**src/rtl/vram_arbiter_if.sv**
```systemverilog
// Bus bundle between the video fetcher, the Z80 core, the VRAM and the arbiter.
interface vram_arbiter_if;
    // video side
    logic        vid_read;
    logic        vid_busy;
    logic [12:0] vid_a;
    logic [7:0]  vid_d;
    // CPU side
    logic        cpu_mreq_n;
    logic        cpu_iorq_n;
    logic        cpu_rd_n;
    logic        cpu_wr_n;
    logic [15:0] cpu_a;
    logic [7:0]  cpu_do;
    logic [7:0]  cpu_di;
    logic        cpu_ce;
    // VRAM side
    logic [13:0] ram_a;
    logic [7:0]  ram_d;
    logic [7:0]  ram_q;
    logic        ram_we;

    // Arbiter view
    modport slave (
        input  vid_read, vid_busy, vid_a,
        input  cpu_mreq_n, cpu_iorq_n, cpu_rd_n, cpu_wr_n, cpu_a, cpu_do,
        input  ram_q,
        output vid_d, cpu_di, cpu_ce, ram_a, ram_d, ram_we
    );

    // Environment view (video, CPU and RAM models)
    modport master (
        output vid_read, vid_busy, vid_a,
        output cpu_mreq_n, cpu_iorq_n, cpu_rd_n, cpu_wr_n, cpu_a, cpu_do,
        output ram_q,
        input  vid_d, cpu_di, cpu_ce, ram_a, ram_d, ram_we
    );
endinterface

```
**src/rtl/vram_arbiter.sv**
```systemverilog
// Shares the 16K screen RAM between video fetches and the Z80, and produces the
// CPU clock enable with Spectrum-style contention. All state changes on the falling
// clock edge so the rising edge stays free for the video block.
module vram_arbiter #(
    parameter int unsigned CE_DIV    = 2,
    parameter logic [1:0]  CONT_BANK = 2'b01
) (
    input  logic           clock,
    input  logic           reset,
    vram_arbiter_if.slave  bus
);

    localparam int unsigned CntW   = (CE_DIV > 1) ? $clog2(CE_DIV) : 1;
    localparam logic [CntW-1:0] CntMax = CntW'(CE_DIV - 1);

    typedef enum logic [1:0] {
        StIdle,
        StPend,
        StHold
    } state_e;

    state_e          state;
    logic [CntW-1:0] ce_cnt;
    logic [7:0]      cpu_di_q;

    logic cont_sel;
    logic vram_req;
    logic contend;
    logic grant;

    assign cont_sel = !bus.cpu_mreq_n && (bus.cpu_a[15:14] == CONT_BANK);
    assign vram_req = cont_sel && (!bus.cpu_rd_n || !bus.cpu_wr_n);
    assign contend  = !bus.vid_busy && (cont_sel || (!bus.cpu_iorq_n && !bus.cpu_a[0]));

    // Video always wins; an aborted request (strobes gone) never reaches the RAM.
    assign grant    = (state == StPend) && !bus.vid_read && vram_req;

    assign bus.cpu_ce = (ce_cnt == CntMax) && !contend && (state != StPend);
    assign bus.ram_we = grant && !bus.cpu_wr_n;
    assign bus.ram_a  = grant ? bus.cpu_a[13:0] : {1'b0, bus.vid_a};
    assign bus.ram_d  = bus.cpu_do;
    assign bus.vid_d  = bus.ram_q;
    assign bus.cpu_di = cpu_di_q;

    // Free-running divider; suppressed enables are dropped so CPU phase tracks video.
    always_ff @(negedge clock or posedge reset) begin
        if (reset) begin
            ce_cnt <= '0;
        end else if (ce_cnt == CntMax) begin
            ce_cnt <= '0;
        end else begin
            ce_cnt <= ce_cnt + 1'b1;
        end
    end

    // One RAM access per CPU request; HOLD blocks a second write in the same Z80 cycle.
    always_ff @(negedge clock or posedge reset) begin
        if (reset) begin
            state    <= StIdle;
            cpu_di_q <= 8'h00;
        end else begin
            unique case (state)
                StIdle: begin
                    if (vram_req) begin
                        state <= StPend;
                    end
                end
                StPend: begin
                    if (!vram_req) begin
                        state <= StIdle;
                    end else if (grant) begin
                        if (!bus.cpu_rd_n) begin
                            cpu_di_q <= bus.ram_q;
                        end
                        state <= StHold;
                    end
                end
                StHold: begin
                    if (!vram_req) begin
                        state <= StIdle;
                    end
                end
                default: state <= StIdle;
            endcase
        end
    end

endmodule

```
**src/flat_wrapper.sv**
```systemverilog
// flat-port wrapper written by rule: the top's interface ports become plain ports
module vram_arbiter_flat 
#(
    parameter int unsigned CE_DIV    = 2,
    parameter logic [1:0]  CONT_BANK = 2'b01
)
  (clock, reset, bus_vid_read, bus_vid_busy, bus_vid_a, bus_cpu_mreq_n, bus_cpu_iorq_n, bus_cpu_rd_n, bus_cpu_wr_n, bus_cpu_a, bus_cpu_do, bus_ram_q, bus_vid_d, bus_cpu_di, bus_cpu_ce, bus_ram_a, bus_ram_d, bus_ram_we);
  vram_arbiter_if bus_i ();
  input  logic clock;
  input  logic reset;
  input wire logic [$bits(bus_i.vid_read)-1:0] bus_vid_read;
  input wire logic [$bits(bus_i.vid_busy)-1:0] bus_vid_busy;
  input wire logic [$bits(bus_i.vid_a)-1:0] bus_vid_a;
  input wire logic [$bits(bus_i.cpu_mreq_n)-1:0] bus_cpu_mreq_n;
  input wire logic [$bits(bus_i.cpu_iorq_n)-1:0] bus_cpu_iorq_n;
  input wire logic [$bits(bus_i.cpu_rd_n)-1:0] bus_cpu_rd_n;
  input wire logic [$bits(bus_i.cpu_wr_n)-1:0] bus_cpu_wr_n;
  input wire logic [$bits(bus_i.cpu_a)-1:0] bus_cpu_a;
  input wire logic [$bits(bus_i.cpu_do)-1:0] bus_cpu_do;
  input wire logic [$bits(bus_i.ram_q)-1:0] bus_ram_q;
  output wire logic [$bits(bus_i.vid_d)-1:0] bus_vid_d;
  output wire logic [$bits(bus_i.cpu_di)-1:0] bus_cpu_di;
  output wire logic [$bits(bus_i.cpu_ce)-1:0] bus_cpu_ce;
  output wire logic [$bits(bus_i.ram_a)-1:0] bus_ram_a;
  output wire logic [$bits(bus_i.ram_d)-1:0] bus_ram_d;
  output wire logic [$bits(bus_i.ram_we)-1:0] bus_ram_we;
  assign bus_i.vid_read = bus_vid_read;
  assign bus_i.vid_busy = bus_vid_busy;
  assign bus_i.vid_a = bus_vid_a;
  assign bus_i.cpu_mreq_n = bus_cpu_mreq_n;
  assign bus_i.cpu_iorq_n = bus_cpu_iorq_n;
  assign bus_i.cpu_rd_n = bus_cpu_rd_n;
  assign bus_i.cpu_wr_n = bus_cpu_wr_n;
  assign bus_i.cpu_a = bus_cpu_a;
  assign bus_i.cpu_do = bus_cpu_do;
  assign bus_i.ram_q = bus_ram_q;
  assign bus_vid_d = bus_i.vid_d;
  assign bus_cpu_di = bus_i.cpu_di;
  assign bus_cpu_ce = bus_i.cpu_ce;
  assign bus_ram_a = bus_i.ram_a;
  assign bus_ram_d = bus_i.ram_d;
  assign bus_ram_we = bus_i.ram_we;
  vram_arbiter #(.CE_DIV(CE_DIV), .CONT_BANK(CONT_BANK)) u_core (.clock(clock), .reset(reset), .bus(bus_i));
endmodule
```
**config.mk**
```make
export PLATFORM = ihp-sg13g2
export DESIGN_NAME = vram_arbiter_flat
export DESIGN_NICKNAME = d
export VERILOG_FILES = /design/src/rtl/vram_arbiter_if.sv /design/src/rtl/vram_arbiter.sv /design/src/flat_wrapper.sv
export SDC_FILE = /design/constraint.sdc
export NUM_CORES = 1
export LEC_CHECK = 0
export BUFFER_PORTS_ARGS = -buffer_cell sg13g2_buf_2
export CAP_MARGIN = 20
export CORE_AREA = 18 18 81 84
export CTS_CLUSTER_SIZE = 8
export DETAILED_ROUTE_END_ITERATION = 7
export DIE_AREA = 0 0 99 102
export PLACE_DENSITY = 0.86
export REMOVE_ABC_BUFFERS = 1
export SLEW_MARGIN = 5
export SYNTH_ARGS = -nofsm -noshare
export SYNTH_HDL_FRONTEND = slang
export SYNTH_SLANG_ARGS = --single-unit
```
**constraint.sdc**
```tcl
create_clock -name clock -period 1.7 [get_ports clock]
set_clock_uncertainty 0.1 [all_clocks]
set_input_delay 0.085 -clock clock [delete_from_list [all_inputs] [get_ports clock]]
set_output_delay 0.085 -clock clock [all_outputs]
set_load 0.01 [all_outputs]
```
* After elaboration in Yosys (flattened, before gate mapping)
Cells that the tools add are included.
** Storage, ports and cells
- Bits of input ports :: 53
- Register bits :: 11
- Output and inout port bits :: 40
- Logic and storage cells :: 41
** Cells by class
- Eq/ne operators :: 7
- Mux-type cells :: 7
- Reductions and logical operators :: 22
- Bitwise logic cells :: 1
- Add/subtract/negate cells :: 1
** Operator list (number)
- $mux W14 :: 1
- $logic_and A1 B1 Y1 :: 9
- $logic_not A1 Y1 :: 8
- $mux W2 :: 4
- $pmux W2 S3 :: 1
- $eq A2 B1 Y1 const B :: 2
- $ne A2 B1 Y1 const B :: 2
- $reduce_and A4 Y1 :: 1
- $ne A3 B3 Y1 const B :: 1
- $reduce_and A3 Y1 :: 1
- $eq A2 B2 Y1 const B :: 1
- $logic_not A2 Y1 :: 1
- $logic_or A1 B1 Y1 :: 2
- $ne A2 B2 Y1 const B :: 1
- $add A1 B1 Y1 const B :: 1
- $mux W1 :: 1
- $not A1 Y1 :: 1

* Depth between registers and ports, before layout
Gate-level depths: netlist of the first run.
- Depth in word-level cells :: 7
- Gate-level depth with buffers :: 5
- Gate-level depth less buffers :: 3

==> results of run 1 <==
## cell families after synthesis
| logic type | after synthesis | synth area share (%) |
|---|---|---|
| buf+inv | 23 | 13.8 |
| mux | 21 | 29.0 |
| simple gates | 16 | 13.6 |
| flops | 11 | 41.1 |
| compound gates | 3 | 2.49 |
## registers in the layout, summed over array words and instances (netlist names)
signal,count
u_core.ce_cnt,1
u_core.bus.cpu_di,8
u_core.state,2
## metal layers
metal / track usage (%) / share of wire (%) / vias up / routed length [um]
Metal1: - / - / 434 / -
Metal2: 11.8 / 46 / 350 / 1970
Metal3: 9.85 / 53 / 5 / 2270
Metal4: 0 / 0.66 / 0 / 28
Metal5: 0 / 0 / - / 0
## area by class of cell
class	count	share of cell area [%]
inverters	4	0.999
multi-input cells	40	27.6
repair buffers	99	42.4
clock buffers	3	1.25
clock inverters	12	3.00
flip-flops and latches	11	24.7
## Yosys cell counts, drive strengths merged
cell type	instances
inv	5
nand2	1
o21ai	1
a221oi	1
nor4	2
nand2b	3
nor3	1
a21oi	1
nor2b	1
or2	5
or4	1
dfrbpq	11
mux2	21
buf	18
nor2	1
and2	1
## worst min path at each step
stage / end / slack, ns / cells after the start
finish: bus_ram_d[0] / 0.07 / 0
floorplan: bus_ram_d[0] / 0.07 / 0
CTS: bus_ram_d[0] / 0.07 / 0
detailed placement: bus_ram_d[0] / 0.07 / 0
global placement: bus_ram_d[0] / 0.07 / 0
global route: bus_ram_d[1] / 0.07 / 0
## what timing repair did
action                                  4_1_cts  5_1_grt
setup buffers                                 2        9
pin swaps                                     2        2
gates resized for setup                       6        2
cloned                                        0        0
endpoints found under the setup margin       16       16
hold buffers                                  0        0
## power by group through the flow
stage,Clock (mW),Sequential [mW],Combinational (mW)
3_5_place_dp,0.0300,0.375,0.113
2_1_floorplan,0.0300,0.377,0.0314
4_1_cts,0.142,0.372,0.115
6_report,0.139,0.372,0.116
3_3_place_gp,0.0300,0.375,0.110
5_1_grt,0.164,0.373,0.126
## critical path: cells and delay by family (launching register included)
kind	cells	cell delay (ns)
and+or+nand+nor	2	0.35
buffers and inverters	2	0.20
muxes	1	0.14
DFF	1	0.17
==> impl_metrics.toml, run 1 <==
[layout]
mostFrequentLayoutCell = "sg13g2_buf_2"
final_antenna_diode_count = 0
final_core_util_pct = 54.3
multiInputGateArea_um2 = 602
layout.cells.non_filler = 169
synthToLayoutAreaGrowth_pct = 66.1
finish.instance_area_mm2 = 0.00218
layout.cells.most_common_list = "80 x sg13g2_buf_2, 21 x sg13g2_mux2_1, 18 x sg13g2_buf_1"
final_net_count = 223
drive_above_1_share_pct = 54.4
layout.area.seq_um2 = 539
num-fill-cells = 235

[setup_path]
r2r_setup_slack_ns = 0.20
worst_setup_path_start_kind = "register"
critPathMaxFanout = 8
critPathLaunch = "u_core.state[1]"
critical_path.endpoint_type = "primary output"
crit-reg2reg-capture = "u_core.state[1]"
worstPathCellList = "nand2b_2, or4_2, buf_8, mux2_1, buf_2"
r2r-start = "u_core.state[1]"
r2r_cells = 14
worst_ep_arrival_time_ns = 1.89
critPathRequiredTime_ns = 1.51
criticalPathCategory = "register to primary output"
crit_path_top_delay_cell = "sg13g2_or4_2"
timing.critical_path.slowest_cell_delay_ns = 0.24
setup.worst_path.end = "bus_ram_a[0]"

[power_and_ir_drop]
switchingPower_mw = 0.133
pwr_density_cell_mw_per_mm2 = 288
power_leakage_nw = 130
internal_power_mw = 0.494
switching_share_pct = 21.2
comb_power_share_pct = 18.5
irDropWorstVdd_uv = 1480
pwr-share-seq_pct = 59.3
power.total_mw = 0.627
clkPwrFrac_pct = 22.2

[synthesis]
cell_count_after_synthesis = 74
synth.avg_cell_area_um2 = 17.7
post_synth_num_cell_types = 21
synth_seq_area_share_pct = 41.1
synthTopCellsByArea = "sg13g2_dfrbpq_1 41%, sg13g2_mux2_1 29%, sg13g2_buf_1 8.9%, sg13g2_nand2b_2 2.2%, sg13g2_inv_1 2.1%"
synthDominantCellAreaShare_pct = 41.1
synth_area_leader_cell = "sg13g2_dfrbpq_1"
syn_area_mm2 = 0.00131
ys_seq_elements = 11
synth-warning-count = 1

[global_route]
gr-usage-all-layers_pct = 5.38
grt.overflow.total = 0
grt_antenna_before_repair = 0
grt_first_pass_wirelength_mm = 5.94
maximum_number_of_pins_on_one_net_before_global_route_repair = 9
via_count_of_the_first_global_routing_pass = 858

[timing]
timing_hold_violations_final = 0
worst_pin_slew_ns = 0.152
drv_fanout = 0
whs_ns = 0.0701
finalSetupViolations = 17
timing.final.ws_setup_ns = -0.378
slew_headroom_pct = 93.9
rsz0062_at_grt = "true"
maxSlewViolCount = 0
final.setup.tns_ns = -5.79

[die]
taps = 0
boundaryPins = 93
core_area_mm2 = 0.00401
die-area_mm2 = 0.0101
start_util_pct = 32.7
die_x_um = 99
height_of_the_die_um = 102
std_cell_rows = 17

[place]
routabilityCongestion = 0.606
post_detailed_placement_half_perimeter_wirelength_mm = 3.72
numPlacedInstances = 145
buffer_ports.inserted = 76
placement.cell_area_mm2 = 0.00197
post_place_worst_slack_ns = -0.211

[routing]
detail_route.iter0.violations = 32
detailed_route_wire_length_mm = 4.26
drt-vias-per-instance = 4.67
firstDrtPassIters = 4
vias = 789
detail-route-antenna-nets = 0
post_drt_wl_per_cell_um = 25.2
drt_drc_violations_left = 0

[clock_network]
tritoncts_num_sinks = 11
tritoncts_clock_tree = "built"
cts_root_buf = "sg13g2_buf_2"
cts_max_path_buffers = 2
worst_skew_pair_later_pin_latency_ns = 0.19
numCtsBuffers = 3
clock_tree.htree_level_count = 1
clk_pin_slew_ns = 0.03

[run_status]
outcome = "finished with violations"
violated_checks = "setup timing"

[flow_run]
maxCapViolations = 0

[min_path]
hold_path_startpoint = "bus_cpu_do[0]"
hold_path_class = "input pin to primary output"
Power figures use the tool's default switching activity.
==> run 2: changes to the inputs <==
SETUP_SLACK_MARGIN = 0.4   (was default)
==> impl_metrics.toml, run 2 (same netlist as run 1, synthesis figures left out) <==
[setup_path]
critical_path.endpoint_type = "primary output"
timing.critical_path.slowest_cell_delay_ns = 0.24
r2r-start = "u_core.state[1]"
crit-reg2reg-capture = "u_core.bus.cpu_di[6]"
critPathRequiredTime_ns = 1.51
r2r_setup_slack_ns = 0.59
crit_family = "simple AND/OR/NAND/NOR gates"
critPathMaxFanout = 5
worstPathBufferInverterCount = 2
setup.worst_path.end = "bus_ram_a[3]"
critPathLaunch = "u_core.state[1]"
worst_ep_arrival_time_ns = 1.90
worstPathCellList = "nand2b_2, or4_2, buf_8, mux2_1, buf_2"
critical_path_depth = 5
worst_setup_path_start_kind = "register"
criticalPathCategory = "register to primary output"
r2r_cells = 6
crit_path_top_delay_cell = "sg13g2_or4_2"

[layout]
layout.cells.non_filler = 173
final_net_count = 227
final_core_util_pct = 59.7
mostFrequentLayoutCell = "sg13g2_buf_2"
num-fill-cells = 211
largest_register_ffs = 8
finish.instance_area_mm2 = 0.00239
layout.cells.most_common_list = "74 x sg13g2_buf_2, 21 x sg13g2_mux2_1, 20 x sg13g2_buf_1"
drive_above_1_share_pct = 57.2
synthToLayoutAreaGrowth_pct = 82.4
final_antenna_diode_count = 0

[routing]
vias = 817
detail_route.iter0.violations = 31
drt_drc_violations_left = 0
detail-route-antenna-nets = 0
drt-vias-per-instance = 4.72
detailed_route_wire_length_mm = 4.42
firstDrtPassIters = 3
post_drt_wl_per_cell_um = 25.6

[die]
boundaryPins = 93
height_of_the_die_um = 102
core_area_mm2 = 0.00401
start_util_pct = 32.7
die-area_mm2 = 0.0101
taps = 0
std_cell_rows = 17
die_x_um = 99

[place]
placement.cell_area_mm2 = 0.00197
post_detailed_placement_half_perimeter_wirelength_mm = 3.72
numPlacedInstances = 145
post_place_worst_slack_ns = -0.211
buffer_ports.inserted = 76
routabilityCongestion = 0.606

[power_and_ir_drop]
pwr_density_cell_mw_per_mm2 = 276
irDropWorstVdd_uv = 8600
pwr-share-seq_pct = 56.9
power_leakage_nw = 124
switchingPower_mw = 0.139
switching_share_pct = 21.0
power.total_mw = 0.660
comb_power_share_pct = 22.1
internal_power_mw = 0.521
clkPwrFrac_pct = 21.1

[timing]
rsz0062_at_grt = "true"
maxSlewViolCount = 0
timing.final.ws_setup_ns = -0.384
whs_ns = 0.0701
worst_pin_slew_ns = 0.163
final.setup.tns_ns = -5.46
finalSetupViolations = 16
timing_hold_violations_final = 0
slew_headroom_pct = 93.5
drv_fanout = 0

[global_route]
maximum_number_of_pins_on_one_net_before_global_route_repair = 9
grt.overflow.total = 0
grt_first_pass_wirelength_mm = 6.13
grt_antenna_before_repair = 0
gr-usage-all-layers_pct = 5.54
via_count_of_the_first_global_routing_pass = 870

[run_status]
violated_checks = "setup timing"
outcome = "finished with violations"

[clock_network]
cts_max_path_buffers = 2
tritoncts_num_sinks = 11
clk_pin_slew_ns = 0.03
numCtsBuffers = 3
worst_skew_pair_later_pin_latency_ns = 0.19
tritoncts_clock_tree = "built"
cts_root_buf = "sg13g2_buf_2"
clock_tree.htree_level_count = 1

[flow_run]
maxCapViolations = 0

[min_path]
hold_path_class = "input pin to primary output"
## run 2: worst min path at each step
stage                   from            to  slack, ns  cells after the start
3_5_place_dp   bus_cpu_do[0]  bus_ram_d[0]       0.07                      0
6_report       bus_cpu_do[0]  bus_ram_d[0]       0.07                      0
2_1_floorplan  bus_cpu_do[0]  bus_ram_d[0]       0.07                      0
5_1_grt        bus_cpu_do[1]  bus_ram_d[1]       0.07                      0
3_3_place_gp   bus_cpu_do[0]  bus_ram_d[0]       0.07                      0
4_1_cts        bus_cpu_do[0]  bus_ram_d[0]       0.07                      0
## run 2: worst reg2reg max path, stage delays in order (launching register included)
cell	delay [ns]
sg13g2_dfrbpq_1	0.17
sg13g2_nand2b_2	0.10
sg13g2_buf_1	0.08
sg13g2_buf_8	0.08
sg13g2_nor4_2	0.16
sg13g2_buf_8	0.14
sg13g2_mux2_1	0.16
## run 2: area by class of cell
| type | instances | area (um2) | share of cell area [%] |
|---|---|---|---|
| Inverter | 4 | 23.6 | 0.986 |
| Timing Repair Buffer | 103 | 1130 | 47.2 |
| Clock buffer | 3 | 27.2 | 1.14 |
| Multi-Input combinational cell | 40 | 602 | 25.2 |
| Clock inverter | 12 | 65.3 | 2.73 |
| Sequential cell | 11 | 546 | 22.8 |
## run 2: routing by layer
layer	vias to the layer above	global-route usage, %	share of wire [%]	wire [um]
Metal1	443	-	-	-
Metal2	372	12.4	48	2110
Metal3	2	9.92	52	2310
Metal4	0	0	0.11	5
Metal5	-	0	0	0
## run 2: timing repair
item / CTS / global route
hold buffers: 0 / 0
endpoints found under the setup margin: 40 / 34
gates resized for setup: 13 / 11
pin swaps: 2 / 1
setup buffers: 9 / 5
## run 2: power groups by stage
stage               Clock [mW]  Combinational, mW  Sequential (mW)
floorplan               0.0300             0.0314            0.377
global route             0.164              0.156            0.376
detailed placement      0.0300              0.113            0.375
CTS                      0.142              0.127            0.373
finish                   0.139              0.146            0.375
global placement        0.0300              0.110            0.375
==> run 3: changes to the inputs <==
CTS_CLUSTER_DIAMETER = 40   (was default)
clock period = 2.5 ns   (was 1.7 ns; I/O delays follow)
==> impl_metrics.toml, run 3 (same netlist as run 1, synthesis figures left out) <==
[die]
boundaryPins = 93
start_util_pct = 32.7
std_cell_rows = 17
core_area_mm2 = 0.00401
die-area_mm2 = 0.0101
die_x_um = 99
taps = 0
height_of_the_die_um = 102

[global_route]
gr-usage-all-layers_pct = 5.69
grt.overflow.total = 0
via_count_of_the_first_global_routing_pass = 854
maximum_number_of_pins_on_one_net_before_global_route_repair = 9
grt_antenna_before_repair = 0
grt_first_pass_wirelength_mm = 6.07

[setup_path]
crit_path_top_delay_cell = "sg13g2_or4_2"
worstPathCellList = "nand2b_2, or4_2, buf_8, mux2_1, buf_2"
timing.critical_path.slowest_cell_delay_ns = 0.25
worst_ep_arrival_time_ns = 2.33
worstPathBufferInverterCount = 2
r2r_cells = 6
critPathMaxFanout = 8
r2r-start = "u_core.state[1]"
crit_family = "simple AND/OR/NAND/NOR gates"
critical_path.endpoint_type = "primary output"
critPathRequiredTime_ns = 2.28
r2r_setup_slack_ns = 1.38
critPathLaunch = "u_core.state[1]"
criticalPathCategory = "register to primary output"
crit-reg2reg-capture = "u_core.bus.cpu_di[6]"
worst_setup_path_start_kind = "register"

[timing]
slew_headroom_pct = 93.6
worst_pin_slew_ns = 0.161
timing_hold_violations_final = 0
drv_fanout = 0
maxSlewViolCount = 0
finalSetupViolations = 13
timing.final.ws_setup_ns = -0.0504
rsz0062_at_grt = "true"

[routing]
vias = 755
drt-vias-per-instance = 4.90
post_drt_wl_per_cell_um = 27.5
detailed_route_wire_length_mm = 4.24
detail-route-antenna-nets = 0
drt_drc_violations_left = 0
firstDrtPassIters = 4
detail_route.iter0.violations = 45

[min_path]
hold_path_startpoint = "bus_cpu_do[0]"
whs_path_depth = 0
hold_path_class = "input pin to primary output"
worst_hold_path.endpoint = "bus_ram_d[0]"

[layout]
final_net_count = 208
final_antenna_diode_count = 0
num-fill-cells = 241
mostFrequentLayoutCell = "sg13g2_buf_2"
synthToLayoutAreaGrowth_pct = 56.7
largest_register_ffs = 8
drive_above_1_share_pct = 61.0
layout.cells.most_common_list = "80 x sg13g2_buf_2, 21 x sg13g2_mux2_1, 16 x sg13g2_inv_1"
finish.instance_area_mm2 = 0.00206

[clock_network]
clock_tree.htree_level_count = 1
numCtsBuffers = 3
clk_pin_slew_ns = 0.03
cts_root_buf = "sg13g2_buf_2"
worst_skew_pair_later_pin_latency_ns = 0.20
tritoncts_num_sinks = 11
cts_max_path_buffers = 2
tritoncts_clock_tree = "built"
cts_hold_buffers = 0

[power_and_ir_drop]
power_leakage_nw = 135
power.total_mw = 0.428
pwr_density_cell_mw_per_mm2 = 208
irDropWorstVdd_uv = 1220

[flow_run]
maxCapViolations = 0

[place]
buffer_ports.inserted = 76
placement.cell_area_mm2 = 0.00188
routabilityCongestion = 0.594
post_detailed_placement_half_perimeter_wirelength_mm = 3.77

[run_status]
outcome = "finished with violations"
violated_checks = "setup timing"
## run 3: worst max-delay path by stage
stage	to	depth (start not counted)
after floorplan	bus_ram_a[0]	3
after global placement	bus_ram_a[12]	5
after detailed placement	bus_ram_a[11]	5
after CTS	bus_ram_a[1]	5
after global routing	bus_ram_a[1]	5
final	bus_ram_a[4]	5
## run 3: power breakdown
| part | switching, mW | internal (mW) |
|---|---|---|
| combinational | 0.0309 | 0.0446 |
| sequential | 0.00317 | 0.250 |
| clock | 0.0610 | 0.0388 |
## run 3: layout make-up
type | instances | area, um2 | area share (%)
clock inverter | 12 | 65.3 | 3.18
sequential | 11 | 541 | 26.3
timing repair buffer | 84 | 789 | 38.4
multi-input combinational | 40 | 611 | 29.7
clock buffer | 3 | 27.2 | 1.32
inverter | 4 | 21.8 | 1.06
## run 3: through the flow
stage                     cells  setup TNS (ns)  setup WS, ns  utilization (%)  hold slack, ns
after detailed placement    136               0        0.0433             46.9           0.142
final                       154          -0.535       -0.0504             51.3           0.150
after floorplan              56               0         0.174                -           0.124
after global routing        154           -1.64        -0.144             51.3           0.150
after global placement      136               0        0.0891             46.9           0.140
after CTS                   153          -0.502       -0.0492             50.5           0.150
## run 3: layer usage
metal / up-vias / track usage [%] / wire length [um]
Metal4: 0 / 0 / 8
Metal5: - / 0 / 0
Metal3: 4 / 10.2 / 2320
Metal1: 402 / - / -
Metal2: 349 / 12.8 / 1900
## run 3: repair_timing
item                                    4_1_cts  5_1_grt
setup buffers                                 3        1
pin swaps                                     1        2
endpoints found under the setup margin       16       18
gates cloned                                  0        0
resized for setup                             7        5
